$ cat src/rtl/template_matcher.sv
// template_matcher: scores one stored binary character against NUM_TPL binary templates
// by pixel agreement count and reports the best template, its score and a threshold flag.
module template_matcher #(
   parameter int PIX_COUNT = 1024,
   parameter int NUM_TPL   = 16,
   parameter int RD_LAT    = 1,
   parameter int THRESH    = 800,
   localparam int SCORE_W  = $clog2(PIX_COUNT + 1)
) (
   input  logic               clk,
   input  logic               reset,
   input  logic               start,
   input  logic               char_pix,
   input  logic               tpl_pix,
   output logic               rd_en,
   output logic [15:0]        pix_addr,
   output logic [3:0]         tpl_sel,
   output logic               busy,
   output logic               done,
   output logic [3:0]         best_idx,
   output logic [SCORE_W-1:0] best_score,
   output logic               match_ok
);
   typedef enum logic [2:0] {IDLE, SCAN, DRAIN, CMP, DONE} state_t;
   state_t state, state_nx;
   logic [SCORE_W-1:0] score, cand;
   logic [RD_LAT-1:0] dly;
   logic [1:0] drain_cnt;
   logic accept, last_pix, last_drain, last_tpl, take, agree;
   assign accept     = state == IDLE && start;
   assign last_pix   = pix_addr == 16'(PIX_COUNT - 1);
   assign last_drain = drain_cnt == 2'(RD_LAT - 1);
   assign last_tpl   = tpl_sel == 4'(NUM_TPL - 1);
   // template 0 always loads; later ones only on a strict win so ties keep the lower index
   assign take       = tpl_sel == 4'd0 || score > best_score;
   assign cand       = take ? score : best_score;
   assign agree      = dly[RD_LAT-1] && char_pix == tpl_pix && score != SCORE_W'(PIX_COUNT);
   always_ff @(posedge clk or negedge reset)
      if (!reset) state <= IDLE;
      else state <= state_nx;
   always_comb begin
      state_nx = state;
      rd_en = 1'b0;
      busy = 1'b0;
      done = 1'b0;
      case (state)
         IDLE:  state_nx = start ? SCAN : IDLE;
         SCAN:  begin rd_en = 1'b1; busy = 1'b1; state_nx = last_pix ? DRAIN : SCAN; end
         DRAIN: begin busy = 1'b1; state_nx = last_drain ? CMP : DRAIN; end
         CMP:   begin busy = 1'b1; state_nx = last_tpl ? DONE : SCAN; end
         DONE:  begin done = 1'b1; state_nx = IDLE; end
         default: state_nx = IDLE;
      endcase
   end
   always_ff @(posedge clk or negedge reset)
      if (!reset) begin
         pix_addr <= '0;
         tpl_sel <= '0;
         score <= '0;
         dly <= '0;
         drain_cnt <= '0;
         best_idx <= '0;
         best_score <= '0;
         match_ok <= 1'b0;
      end else begin
         dly[0] <= rd_en;
         for (int i = 1; i < RD_LAT; i++) dly[i] <= dly[i-1];
         drain_cnt <= state == DRAIN ? drain_cnt + 2'd1 : 2'd0;
         if (accept || state == CMP) score <= '0;
         else if (agree) score <= score + 1'b1;
         if (accept) begin
            pix_addr <= '0;
            tpl_sel <= '0;
         end else if (state == SCAN && !last_pix) begin
            pix_addr <= pix_addr + 16'd1;
         end else if (state == CMP && !last_tpl) begin
            pix_addr <= '0;
            tpl_sel <= tpl_sel + 4'd1;
         end
         if (state == CMP && take) begin
            best_idx <= tpl_sel;
            best_score <= score;
         end
         if (state == CMP && last_tpl) match_ok <= int'(cand) >= THRESH;
      end
endmodule

$ cat config.mk
export PLATFORM = asap7
export DESIGN_NAME = template_matcher
export DESIGN_NICKNAME = d
export VERILOG_FILES = /design/src/rtl/template_matcher.sv
export SDC_FILE = /design/constraint.sdc
export NUM_CORES = 1
export LEC_CHECK = 0
export BUFFER_PORTS_ARGS = -buffer_cell BUFx2_ASAP7_75t_R
export CORE_MARGIN = 2
export CORE_UTILIZATION = 45
export CORNER = WC
export DETAILED_ROUTE_END_ITERATION = 7
export PLACE_DENSITY = 0.66
export SYNTH_ARGS = -nofsm -noshare
export SYNTH_HDL_FRONTEND = slang
export SYNTH_SLANG_ARGS = --single-unit
$ cat constraint.sdc
# times in ps, capacitances in fF
create_clock -name clk -period 990 [get_ports clk]
set_clock_uncertainty 20 [all_clocks]
set_input_delay 0 -clock clk [delete_from_list [all_inputs] [get_ports clk]]
set_output_delay 0 -clock clk [all_outputs]
set_load 5 [all_outputs]
==> results.ini, run 1 <==
[worst_setup_path]
r2r_cells = 7
timing.rr.start = pix_addr[0]$_DFFE_PN0P_
reg2reg_to = pix_addr[6]$_DFFE_PN0P_
worst-path-buf-inv = 1
path_cells = OR4x1 -> OR5x1 -> OA21x2 -> INVx1 -> AND2x2 -> AO21x1 -> OA21x2
path_delay_family = simple AND/OR/NAND/NOR gates
cp_common_cell = OA21x2
cp_data_arrival_time_ps = 673
r2r_slack_ps = 359
slowest_stage = DFFASRHQNx1
crit_path_end_kind = register
path_max_fanout = 12
worst_path_largest_cell_delay_ps = 124
worstPathRequired_ps = 1033
start_kind = register
crit_type = register to register

[timing]
timing_hold_violations_final = 0
timing.hold.ws_ps = 4.33
tns_ps = 0
rsz0062_at_grt = no
setup_violations = 0
finalMaxSlewViolations = 0
fmax_ghz = 1.59
worst_pin_slew_ps = 258
fin_crit_ps = 631
finalCritPeriodShare_pct = 63.7
maxSlewHeadroom_pct = 19.3

[floorplanning]
coreArea_um2 = 96.1
fp.dieArea_um2 = 196
rows = 36
die_w_um = 14.0
die_height_um = 14.0
io_pins = 44
start_util_pct = 46.7

[yosys]
synth_cell_type_count = 27
syn_area_per_cell_um2 = 0.141
yosysSeqAreaShare_pct = 44.8
yosys_warnings = 1
syn_inst = 318
ys_ff_latch = 53
syn-cell-area_um2 = 44.9

[clocking]
cts_resized = 0
cts.sinks = 53
cts_buffer_depth = 2
cts_buffers = 5
clk_latency_ps = 87
cts_tree = built
cts-root-buf = BUFx2
cts_max_level = 2
clk_pin_slew_ps = 73

[routing]
ant_nets = 0
wl_m3_um = 429
wl_m4_um = 71
wl_um = 867
wire_per_inst_um = 1.76
route.detailed.drc = 0
drt_iter0_markers = 102
firstDrtPassIters = 4
wl_m2_um = 348
vias_per_cell = 6.40
vias = 3164

[global_routing]
track_usage_pct = 5.37
grt_max_degree = 29
grt_pass1_wl_mm = 1.42
grt_overflow = 0
grt_pass1_vias = 2926

[layout]
layout-drive-gt1-share_pct = 27.5
fillCellCount = 579
fin_nets = 427
n_antenna_cell = 0
fin_area_um2 = 53.2
syn_to_final_growth_pct = 18.5

[worst_hold_path]
min_path_type = input pin to async pin

[power_and_ir_drop]
total_power_mw = 0.0961
p_leak_nw = 629
peakVddDrop_v = 0.000737
power_density_nw_per_um2 = 1810

[placement]
io_buffers = 43
hpwl_um = 653
gp_congestion = 0.524
post_dp_cell_area_um2 = 51.7

[status]
status = finished, final reports clean

[flow_run]
max_cap_violations = 0

## state kept, by name, summed over array words and instances, names as in the netlist
signal and flops:
best_score 11, dly 1, score 11, best_idx 4
state 3, match_ok 1, tpl_sel 4, pix_addr 16
drain_cnt 2
## synthesized netlist by cell type
cell type / instances / share of area [%]
OR2x2: 7 / 1.4
OA222x2: 1 / 0.39
AOI221x1: 1 / 0.45
AO32x1: 1 / 0.26
AND4x1: 4 / 0.91
AND5x1: 2 / 0.52
MAJx2: 2 / 0.58
DFFASRHQNx1: 53 / 45
OAI21x1: 10 / 2.6
AO21x1: 20 / 3.9
OR4x1: 9 / 2.0
AOI211x1: 16 / 6.2
NAND2x1: 12 / 2.3
AOI21x1: 20 / 5.2
INVx1: 57 / 5.6
XOR2x2: 2 / 0.71
OR3x1: 15 / 2.9
NOR2x1: 7 / 1.4
TIEHIx1: 1 / 0.097
AND2x2: 15 / 2.9
OA211x2: 3 / 0.78
OR5x1: 1 / 0.26
AND3x1: 19 / 3.7
AO22x1: 6 / 1.8
OA21x2: 11 / 2.5
XNOR2x2: 11 / 3.9
BUFx2: 12 / 1.9
## stage by stage
stage	std cells	worst slack [ps]	util, %
floorplan	370	402	-
global placement	476	384	53.9
detailed placement	476	376	53.9
CTS	494	368	55.4
global route	494	350	55.4
finish	494	359	55.4
## power breakdown
group / leakage (nW) / internal (mW) / switching (mW) / total, mW
combinational: 507 / 0.0146 / 0.0144 / 0.0295
sequential: 112 / 0.0372 / 0.00609 / 0.0434
clock: 10.0 / 0.00781 / 0.0154 / 0.0233
total: 629 / 0.0596 / 0.0359 / 0.0961
## layout by cell type, fill, tap and decap left out, types with 9 or more instances in the layout
cell and n:
BUFx2 62, INVx1 57, DFFASRHQNx1 53, TIEHIx1 53, AO21x1 20, AOI21x1 20, AND3x1 19, AOI211x1 16
OR3x1 15, AND2x2 15, NAND2x1 12, OA21x2 11, XNOR2x2 11, OAI21x1 10, OR4x1 9
## layout make-up
type	instances	area (um^2)	area share, %
clock buffer	6	0.569	1.07
tap	72	2.10	3.95
sequential	53	20.1	37.8
multi-input combinational	195	21.4	40.2
clock inverter	1	0.0729	0.137
timing repair buffer	57	4.16	7.81
tie	53	2.32	4.36
inverter	57	2.49	4.69
## logic make-up (layout without fill, tap and decap cells)
logic type	Yosys count	in the layout	share of synthesized area, %
adder cells (fa/ha/maj)	2	2	0.585
flip-flops	53	53	44.8
AND/OR/NAND/NOR	91	91	18.4
buffers and inverters	69	121	7.50
XOR/XNOR	13	13	4.64
other	1	53	0.0974
AO/OA/AOI/OAI	89	89	24.1
## worst register-to-register path, stage delays in order (launching register included)
cell         delay [ps]
DFFASRHQNx1         124
OR4x1                93
OR5x1               106
OA21x2               69
INVx1                58
AND2x2               71
AO21x1               37
OA21x2               30
## routing by layer
metal  part of all wire, %  track usage, %
M5                     2.0           0.972
M3                      49            10.9
M4                     8.2            2.12
M6                       0               0
M7                       0               0
M2                      40            12.0
## what timing repair did
item	in CTS	in global routing
endpoints found under the hold margin	34	0
setup buffers	0	0
hold buffers	11	0
endpoints found under the setup margin	0	0
## how the worst max path moves through the flow
| stage | start | end | slack (ps) | cells past startpoint |
|---|---|---|---|---|
| 3_5_place_dp | pix_addr[0]$_DFFE_PN0P_ | pix_addr[10]$_DFFE_PN0P_ | 376 | 7 |
| 3_3_place_gp | pix_addr[0]$_DFFE_PN0P_ | pix_addr[6]$_DFFE_PN0P_ | 384 | 7 |
| 2_1_floorplan | best_score[8]$_DFFE_PN0P_ | best_idx[0]$_DFFE_PN0P_ | 402 | 10 |
| 6_report | pix_addr[0]$_DFFE_PN0P_ | pix_addr[6]$_DFFE_PN0P_ | 359 | 7 |
| 5_1_grt | pix_addr[1]$_DFFE_PN0P_ | pix_addr[10]$_DFFE_PN0P_ | 350 | 7 |
| 4_1_cts | pix_addr[0]$_DFFE_PN0P_ | pix_addr[10]$_DFFE_PN0P_ | 368 | 7 |
Power figures use the tool's default switching activity.
==> run 2: changes to the inputs <==
ABC_AREA = 1   (was default)
PLACE_DENSITY = 0.68   (was 0.66)
clock period = 540 ps   (was 990 ps; I/O delays follow)
==> run 2 against run 1 <==
  * Fmax rose by 24%
  * Die area rose by 9.7%
  * Critical path depth rose by 3
  * Clock power rose by 75%
  * Via count rose by 7.4%
  * Register-to-register slack got worse by 330 ps
  * Utilization rose by 0.12 points
  * Flip-flop and latch count did not move
  * Routed wire length rose by 9.3%
  * Global-route usage rose by 0.083 points
  * First-iteration DRC count fell by 35%
  * Clock-buffer cell count fell by 1
  * Largest cell class unchanged
==> results.ini, run 2 <==
[status]
status = finished, final reports clean  ; unchanged

[worst_setup_path]
path_max_fanout = 13  ; was 12
crit_path_end = pix_addr[6]$_DFFE_PN0P_  ; unchanged
startpoint = pix_addr[2]$_DFFE_PN0P_  ; was pix_addr[0]$_DFFE_PN0P_
timing.rr.start = pix_addr[2]$_DFFE_PN0P_  ; was pix_addr[0]$_DFFE_PN0P_
r2r_slack_ps = 29  ; was 359 ps
crit_path_end_kind = register  ; unchanged
cp_data_arrival_time_ps = 550  ; was 673 ps
reg2reg_to = pix_addr[6]$_DFFE_PN0P_  ; unchanged
crit_type = register to register  ; unchanged
worstPathRequired_ps = 580  ; was 1033 ps
start_kind = register  ; unchanged
r2r_cells = 10  ; was 7

[floorplanning]
fp.dieArea_um2 = 215  ; was 196 um^2
die_height_um = 14.6  ; was 14.0 um
io_pins = 44  ; unchanged
die_w_um = 14.6  ; was 14.0 um
rows = 38  ; was 36
start_util_pct = 47.0  ; was 46.7%
coreArea_um2 = 109  ; was 96.1 um^2

[yosys]
synth_compound_area_share_pct = 17.6  ; was 24.1%
ys_async_sr_fraction_pct = 100  ; unchanged
synth.largest_area_cell = DFFASRHQNx1  ; unchanged
syn_area_per_cell_um2 = 0.139  ; was 0.141 um^2
yosysSeqAreaShare_pct = 39.4  ; was 44.8%
synthAdderAreaFrac_pct = 0  ; was 0.585%
synth-xor-area-share_pct = 5.46  ; was 4.64%
synth_comb_area_leader = simple AND/OR/NAND/NOR gates  ; was compound AO/OA/AOI/OAI gates
synth_most_common_cell = INVx1  ; unchanged
synth_cell_type_count = 34  ; was 27
synth-simple-area-share_pct = 28.9  ; was 18.4%
netlist_top_cells_area = DFFASRHQNx1 39%, OAI21x1 7.3%, NAND2x2 6.3%  ; was DFFASRHQNx1 45%, AOI211x1 6.2%, INVx1 5.6%
synth.top_cell.area_share_pct = 39.4  ; was 44.8%
syn_inst = 367  ; was 318
yosys_warnings = 1  ; unchanged
syn-cell-area_um2 = 51.0  ; was 44.9 um^2
netlist_top_cells_count = 56 x INVx1, 53 x DFFASRHQNx1, 34 x NAND2x1, 32 x OAI21x1, 31 x NOR2x1  ; was 57 x INVx1, 53 x DFFASRHQNx1, 20 x AO21x1, 20 x AOI21x1, 19 x AND3x1
synth_flop_cell = DFFASRHQNx1  ; unchanged
ys_ff_latch = 53  ; unchanged

[timing]
setup_violations = 0  ; unchanged
fmax_ghz = 1.96  ; was 1.59 GHz
worst_pin_slew_ps = 216  ; was 258 ps
tns_ps = 0  ; unchanged
timing_hold_violations_final = 0  ; unchanged
finalCritPeriodShare_pct = 94.5  ; was 63.7%
maxSlewHeadroom_pct = 32.4  ; was 19.3%
finalMaxSlewViolations = 0  ; unchanged
rsz0062_at_grt = no  ; unchanged
fin_crit_ps = 511  ; was 631 ps

[routing]
ant_nets = 0  ; unchanged
vias = 3397  ; was 3164
vias_per_cell = 6.01  ; was 6.40
wl_um = 948  ; was 867 um
route.detailed.drc = 0  ; unchanged
wire_per_inst_um = 1.68  ; was 1.76 um
firstDrtPassIters = 2  ; was 4
drt_iter0_markers = 66  ; was 102

[layout]
layout_common_cells = 71 x BUFx2, 56 x INVx1, 53 x DFFASRHQNx1, 53 x TIEHIx1, 34 x NAND2x1  ; was 62 x BUFx2, 57 x INVx1, 53 x DFFASRHQNx1, 53 x TIEHIx1
syn_to_final_growth_pct = 18.1  ; was 18.5%
reg_top3 = pix_addr x16, best_score x11, score x11  ; unchanged
largest_reg_flops = 16  ; unchanged
top_register = pix_addr  ; unchanged
layout-drive-gt1-share_pct = 31.5  ; was 27.5%
fin_nets = 493  ; was 427
fillCellCount = 584  ; was 579
mostFrequentLayoutCell = BUFx2  ; unchanged
n_antenna_cell = 0  ; unchanged

[clocking]
cts_buffer_depth = 2  ; unchanged
cts_max_level = 2  ; unchanged
cts_buffers = 5  ; unchanged
clk_pin_slew_ps = 80  ; was 73 ps
cts_tree = built  ; unchanged
clk_latency_ps = 92  ; was 87 ps
cts-root-buf = BUFx2  ; unchanged
cts.sinks = 53  ; unchanged

[power_and_ir_drop]
power_density_nw_per_um2 = 3570  ; was 1810 nW/um^2
peakVddDrop_v = 0.00234  ; was 0.000737 V
total_power_mw = 0.215  ; was 0.0961 mW
p_leak_nw = 696  ; was 629 nW

[placement]
gp_congestion = 0.555  ; was 0.524
io_buffers = 43  ; unchanged
hpwl_um = 764  ; was 653 um

[global_routing]
grt_overflow = 0  ; unchanged
grt_pass1_wl_mm = 1.54  ; was 1.42 mm
track_usage_pct = 5.46  ; was 5.37%
grt_pass1_vias = 3192  ; was 2926
grt_max_degree = 32  ; was 29

[flow_run]
max_cap_violations = 0  ; unchanged

[worst_hold_path]
min_path_type = input pin to async pin  ; unchanged

run 2: cell count changes after synthesis, sizes merged, moves of 7 or more:
cell / previous run / this run
OAI22: 0 / 10
NOR2: 7 / 33
AOI211: 16 / 0
OAI21: 10 / 32
NAND3: 0 / 7
AO21: 20 / 12
OR4: 9 / 1
INV: 57 / 70
OR3: 15 / 6
NAND2: 12 / 56
AOI21: 20 / 12
run 2: worst min path at each step:
stage	startpoint	to	slack, ps	cells past startpoint
floorplan	reset	best_idx[0]$_DFFE_PN0P_	-48	0
global route	tpl_pix	score[10]$_DFFE_PN0P_	1	7
detailed placement	reset	best_score[5]$_DFFE_PN0P_	37	1
finish	reset	state[2]$_DFF_PN0_	2	6
global placement	reset	best_score[7]$_DFFE_PN0P_	35	1
CTS	tpl_pix	score[10]$_DFFE_PN0P_	1	7
run 2: power by group:
group          internal [mW]  total [mW]  switching (mW)
clock                 0.0102      0.0408          0.0306
sequential            0.0709      0.0798         0.00878
combinational         0.0373      0.0943          0.0564
total                  0.118       0.215          0.0957
run 2: metrics by stage:
| stage | hold WS, ps | cells | util [%] | worst slack, ps | area (um^2) |
|---|---|---|---|---|---|
| 6_report | 1.93 | 565 | 55.5 | 29.5 | 60.3 |
| 5_1_grt | 1.03 | 565 | 55.5 | 5.77 | 60.3 |
| 4_1_cts | 0.961 | 565 | 55.5 | 15.5 | 60.2 |
| 3_5_place_dp | 37.4 | 549 | 54.4 | 30.7 | 59.0 |
| 3_3_place_gp | 34.7 | 549 | 54.4 | 39.8 | 59.0 |
| 2_1_floorplan | -48.2 | 419 | - | 33.9 | 53.3 |
run 2: logic make-up after synthesis:
logic type             Yosys count
flip-flops                      53
buffers and inverters           78
XOR/XNOR                        17
other                            1
AND/OR/NAND/NOR                140
AO/OA/AOI/OAI                   78
run 2: final cells by class:
cell class,instances,area [um^2],share of cell area [%]
Inverter,70,3.31,5.49
Tap cell,76,2.22,3.68
Multi-Input combinational cell,235,26.5,44.0
Sequential cell,53,20.1,33.3
Timing Repair Buffer,70,5.19,8.61
Clock inverter,3,0.262,0.436
Tie cell,53,2.32,3.85
Clock buffer,5,0.365,0.605
run 2: per-layer routing:
layer | wire length [um] | GRT usage, %
M2 | 362 | 11.7
M7 | 0 | 0
M5 | 22 | 1.32
M3 | 480 | 11.4
M4 | 83 | 2.17
M6 | 0 | 0
run 2: worst max-delay path: stages (launching register included):
cell and delay, ps:
DFFASRHQNx1 126, NOR2x1 42, NAND2x2 30, NOR2x1 30, AND2x4 43, NAND3x2 20, OAI21x1 23, BUFx3 60
INVx3 39, NAND2x1 20, OAI22x1 22
run 2: timing repair:
item,4_1_cts,5_1_grt
setup endpoints to repair,0,3
hold endpoints to repair,36,0
resized for setup,0,1
hold buffers,8,0
setup buffers,0,0
==> run 3: changes to the inputs <==
RECOVER_POWER = 25   (was default)
==> run 3 against run 2 <==
  * Non-clock buffer count is the same
  * Clock-buffer cell count is the same
  * Design area barely moved
  * Critical path depth unchanged
  * First-iteration DRC count is the same
  * Worst hold slack gained 3.9 ps
  * Critical endpoint unchanged
  * Largest power group unchanged
  * Highest routed layer unchanged
==> results.ini, run 3 (same netlist as run 2, synthesis figures left out) <==
[routing]
route.detailed.drc = 0  ; unchanged
wl_um = 948  ; unchanged
wire_per_inst_um = 1.68  ; unchanged
drt_iter0_markers = 66  ; unchanged
vias_per_cell = 6.01  ; unchanged
vias = 3397  ; unchanged
ant_nets = 0  ; unchanged
firstDrtPassIters = 2  ; unchanged

[layout]
reg_top3 = pix_addr x16, best_score x11, score x11  ; unchanged
fillCellCount = 585  ; was 584
mostFrequentLayoutCell = BUFx2  ; unchanged
n_antenna_cell = 0  ; unchanged
largest_reg_flops = 16  ; unchanged
top_register = pix_addr  ; unchanged
syn_to_final_growth_pct = 18.1  ; about the same
layout_common_cells = 72 x BUFx2, 56 x INVx1, 53 x DFFASRHQNx1, 53 x TIEHIx1, 34 x NAND2x1  ; was 71 x BUFx2, 56 x INVx1, 53 x DFFASRHQNx1, 53 x TIEHIx1, 34 x NAND2x1
layout-drive-gt1-share_pct = 31.5  ; unchanged
fin_util_pct = 55.5  ; about the same
fin_nets = 493  ; unchanged
multiInputGateArea_um2 = 26.5  ; unchanged
seq_area_um2 = 20.1  ; unchanged

[timing]
setup_violations = 0  ; unchanged
fin_crit_ps = 511  ; about the same
finalCritPeriodShare_pct = 94.5  ; about the same
rsz0062_at_grt = no  ; unchanged
tns_ps = 0  ; unchanged
fmax_ghz = 1.96  ; unchanged
finalMaxSlewViolations = 0  ; unchanged
maxSlewHeadroom_pct = 32.4  ; unchanged
worst_pin_slew_ps = 216  ; unchanged
timing_hold_violations_final = 0  ; unchanged

[floorplanning]
coreArea_um2 = 109  ; unchanged
io_pins = 44  ; unchanged
fp.dieArea_um2 = 215  ; unchanged
start_util_pct = 47.0  ; unchanged
die_w_um = 14.6  ; unchanged
die_height_um = 14.6  ; unchanged
rows = 38  ; unchanged

[worst_setup_path]
start_kind = register  ; unchanged
r2r_slack_ps = 29  ; about the same
path_cells = NOR2x1 -> NAND2x2 -> NOR2x1 -> AND2x4 -> NAND3x2 -> OAI21x1 -> BUFx3 -> INVx3 -> NAND2x1 -> OAI22x1  ; unchanged
crit_type = register to register  ; unchanged
slowest_stage = DFFASRHQNx1  ; unchanged
r2r_cells = 10  ; unchanged
path_max_fanout = 13  ; unchanged
worst_path_largest_cell_delay_ps = 126  ; about the same
worstPathRequired_ps = 580  ; about the same
cp_data_arrival_time_ps = 550  ; about the same
path_delay_family = simple AND/OR/NAND/NOR gates  ; unchanged
cp_common_cell = NOR2x1  ; unchanged
worst-path-buf-inv = 2  ; unchanged
crit_path_end_kind = register  ; unchanged
cp.depth = 10  ; unchanged

[worst_hold_path]
min_path_type = input pin to register  ; was input pin to async pin
holdPathStages = 7

[clocking]
clk_latency_ps = 92  ; about the same
cts_tree = built  ; unchanged
cts_setup_buffers = 0  ; unchanged
cts_max_level = 2  ; unchanged
clk_pin_slew_ps = 75  ; was 80 ps
cts_buffers = 5  ; unchanged
cts-root-buf = BUFx2  ; unchanged
cts.sinks = 53  ; unchanged
cts_buffer_depth = 2  ; unchanged

[global_routing]
grt_overflow = 0  ; unchanged
track_usage_pct = 5.46  ; unchanged
grt_max_degree = 32  ; unchanged
grt_pass1_vias = 3192  ; unchanged
grt_pass1_wl_mm = 1.54  ; unchanged

[placement]
io_buffers = 43  ; unchanged
hpwl_um = 764  ; unchanged
gp_congestion = 0.555  ; unchanged

[power_and_ir_drop]
power_density_nw_per_um2 = 3570  ; about the same
peakVddDrop_v = 0.00234  ; about the same
p_leak_nw = 696  ; about the same

[flow_run]
max_cap_violations = 0  ; unchanged

[status]
status = finished, final reports clean  ; unchanged

run 3: layer usage:
metal	vias to the layer above	track usage, %	wire length [um]
M1	1338	-	-
M2	1898	11.7	362
M3	134	11.4	480
M4	27	2.17	83
M5	0	1.32	22
M6	0	0	0
M7	-	0	0
run 3: stage by stage:
step / hold WS [ps] / cells / worst slack (ps) / instance area [um^2] / power, mW
global route: 1.03 / 565 / 5.77 / 60.2 / 0.225
detailed placement: 37.4 / 549 / 30.7 / 59.0 / 0.176
CTS: 0.961 / 565 / 15.5 / 60.2 / 0.216
finish: 5.80 / 565 / 29.5 / 60.2 / 0.215
global placement: 34.7 / 549 / 39.8 / 59.0 / 0.175
floorplan: -48.2 / 419 / 33.9 / 53.3 / 0.162
run 3: repair_timing:
item	in CTS	in global routing
setup endpoints to repair	0	3
endpoints found under the hold margin	36	0
resized for setup	0	1
hold buffers	8	0
run 3: worst reg2reg max path, stage delays in order, from the launching register on:
cell         delay (ps)
DFFASRHQNx1         126
NOR2x1               43
NAND2x2              31
NOR2x1               31
AND2x4               43
NAND3x2              20
OAI21x1              23
BUFx3                61
INVx3                40
NAND2x1              21
OAI22x1              22
run 3: final timing paths:
check / startpoint / endpoint
setup / recovery: pix_addr[2]$_DFFE_PN0P_ / pix_addr[6]$_DFFE_PN0P_
min in group asynchronous: reset / best_score[5]$_DFFE_PN0P_
setup reg to reg: pix_addr[2]$_DFFE_PN0P_ / pix_addr[6]$_DFFE_PN0P_
max in group asynchronous: reset / score[10]$_DFFE_PN0P_
hold reg to reg: best_idx[2]$_DFFE_PN0P_ / best_idx[2]$_DFFE_PN0P_
hold / removal: tpl_pix / score[10]$_DFFE_PN0P_
run 3: cell type report:
| cell class | count | share of cell area [%] |
|---|---|---|
| Multi-Input combinational cell | 235 | 44.0 |
| Sequential cell | 53 | 33.3 |
| Clock buffer | 5 | 0.605 |
| Inverter | 70 | 5.49 |
| Timing Repair Buffer | 70 | 8.59 |
| Clock inverter | 3 | 0.436 |
| Tap cell | 76 | 3.68 |
| Tie cell | 53 | 3.85 |
run 3: where the power goes:
group	switching, mW	internal (mW)	leakage [nW]
combinational	0.0564	0.0373	574
clock	0.0306	0.0102	8.96
sequential	0.00878	0.0709	113
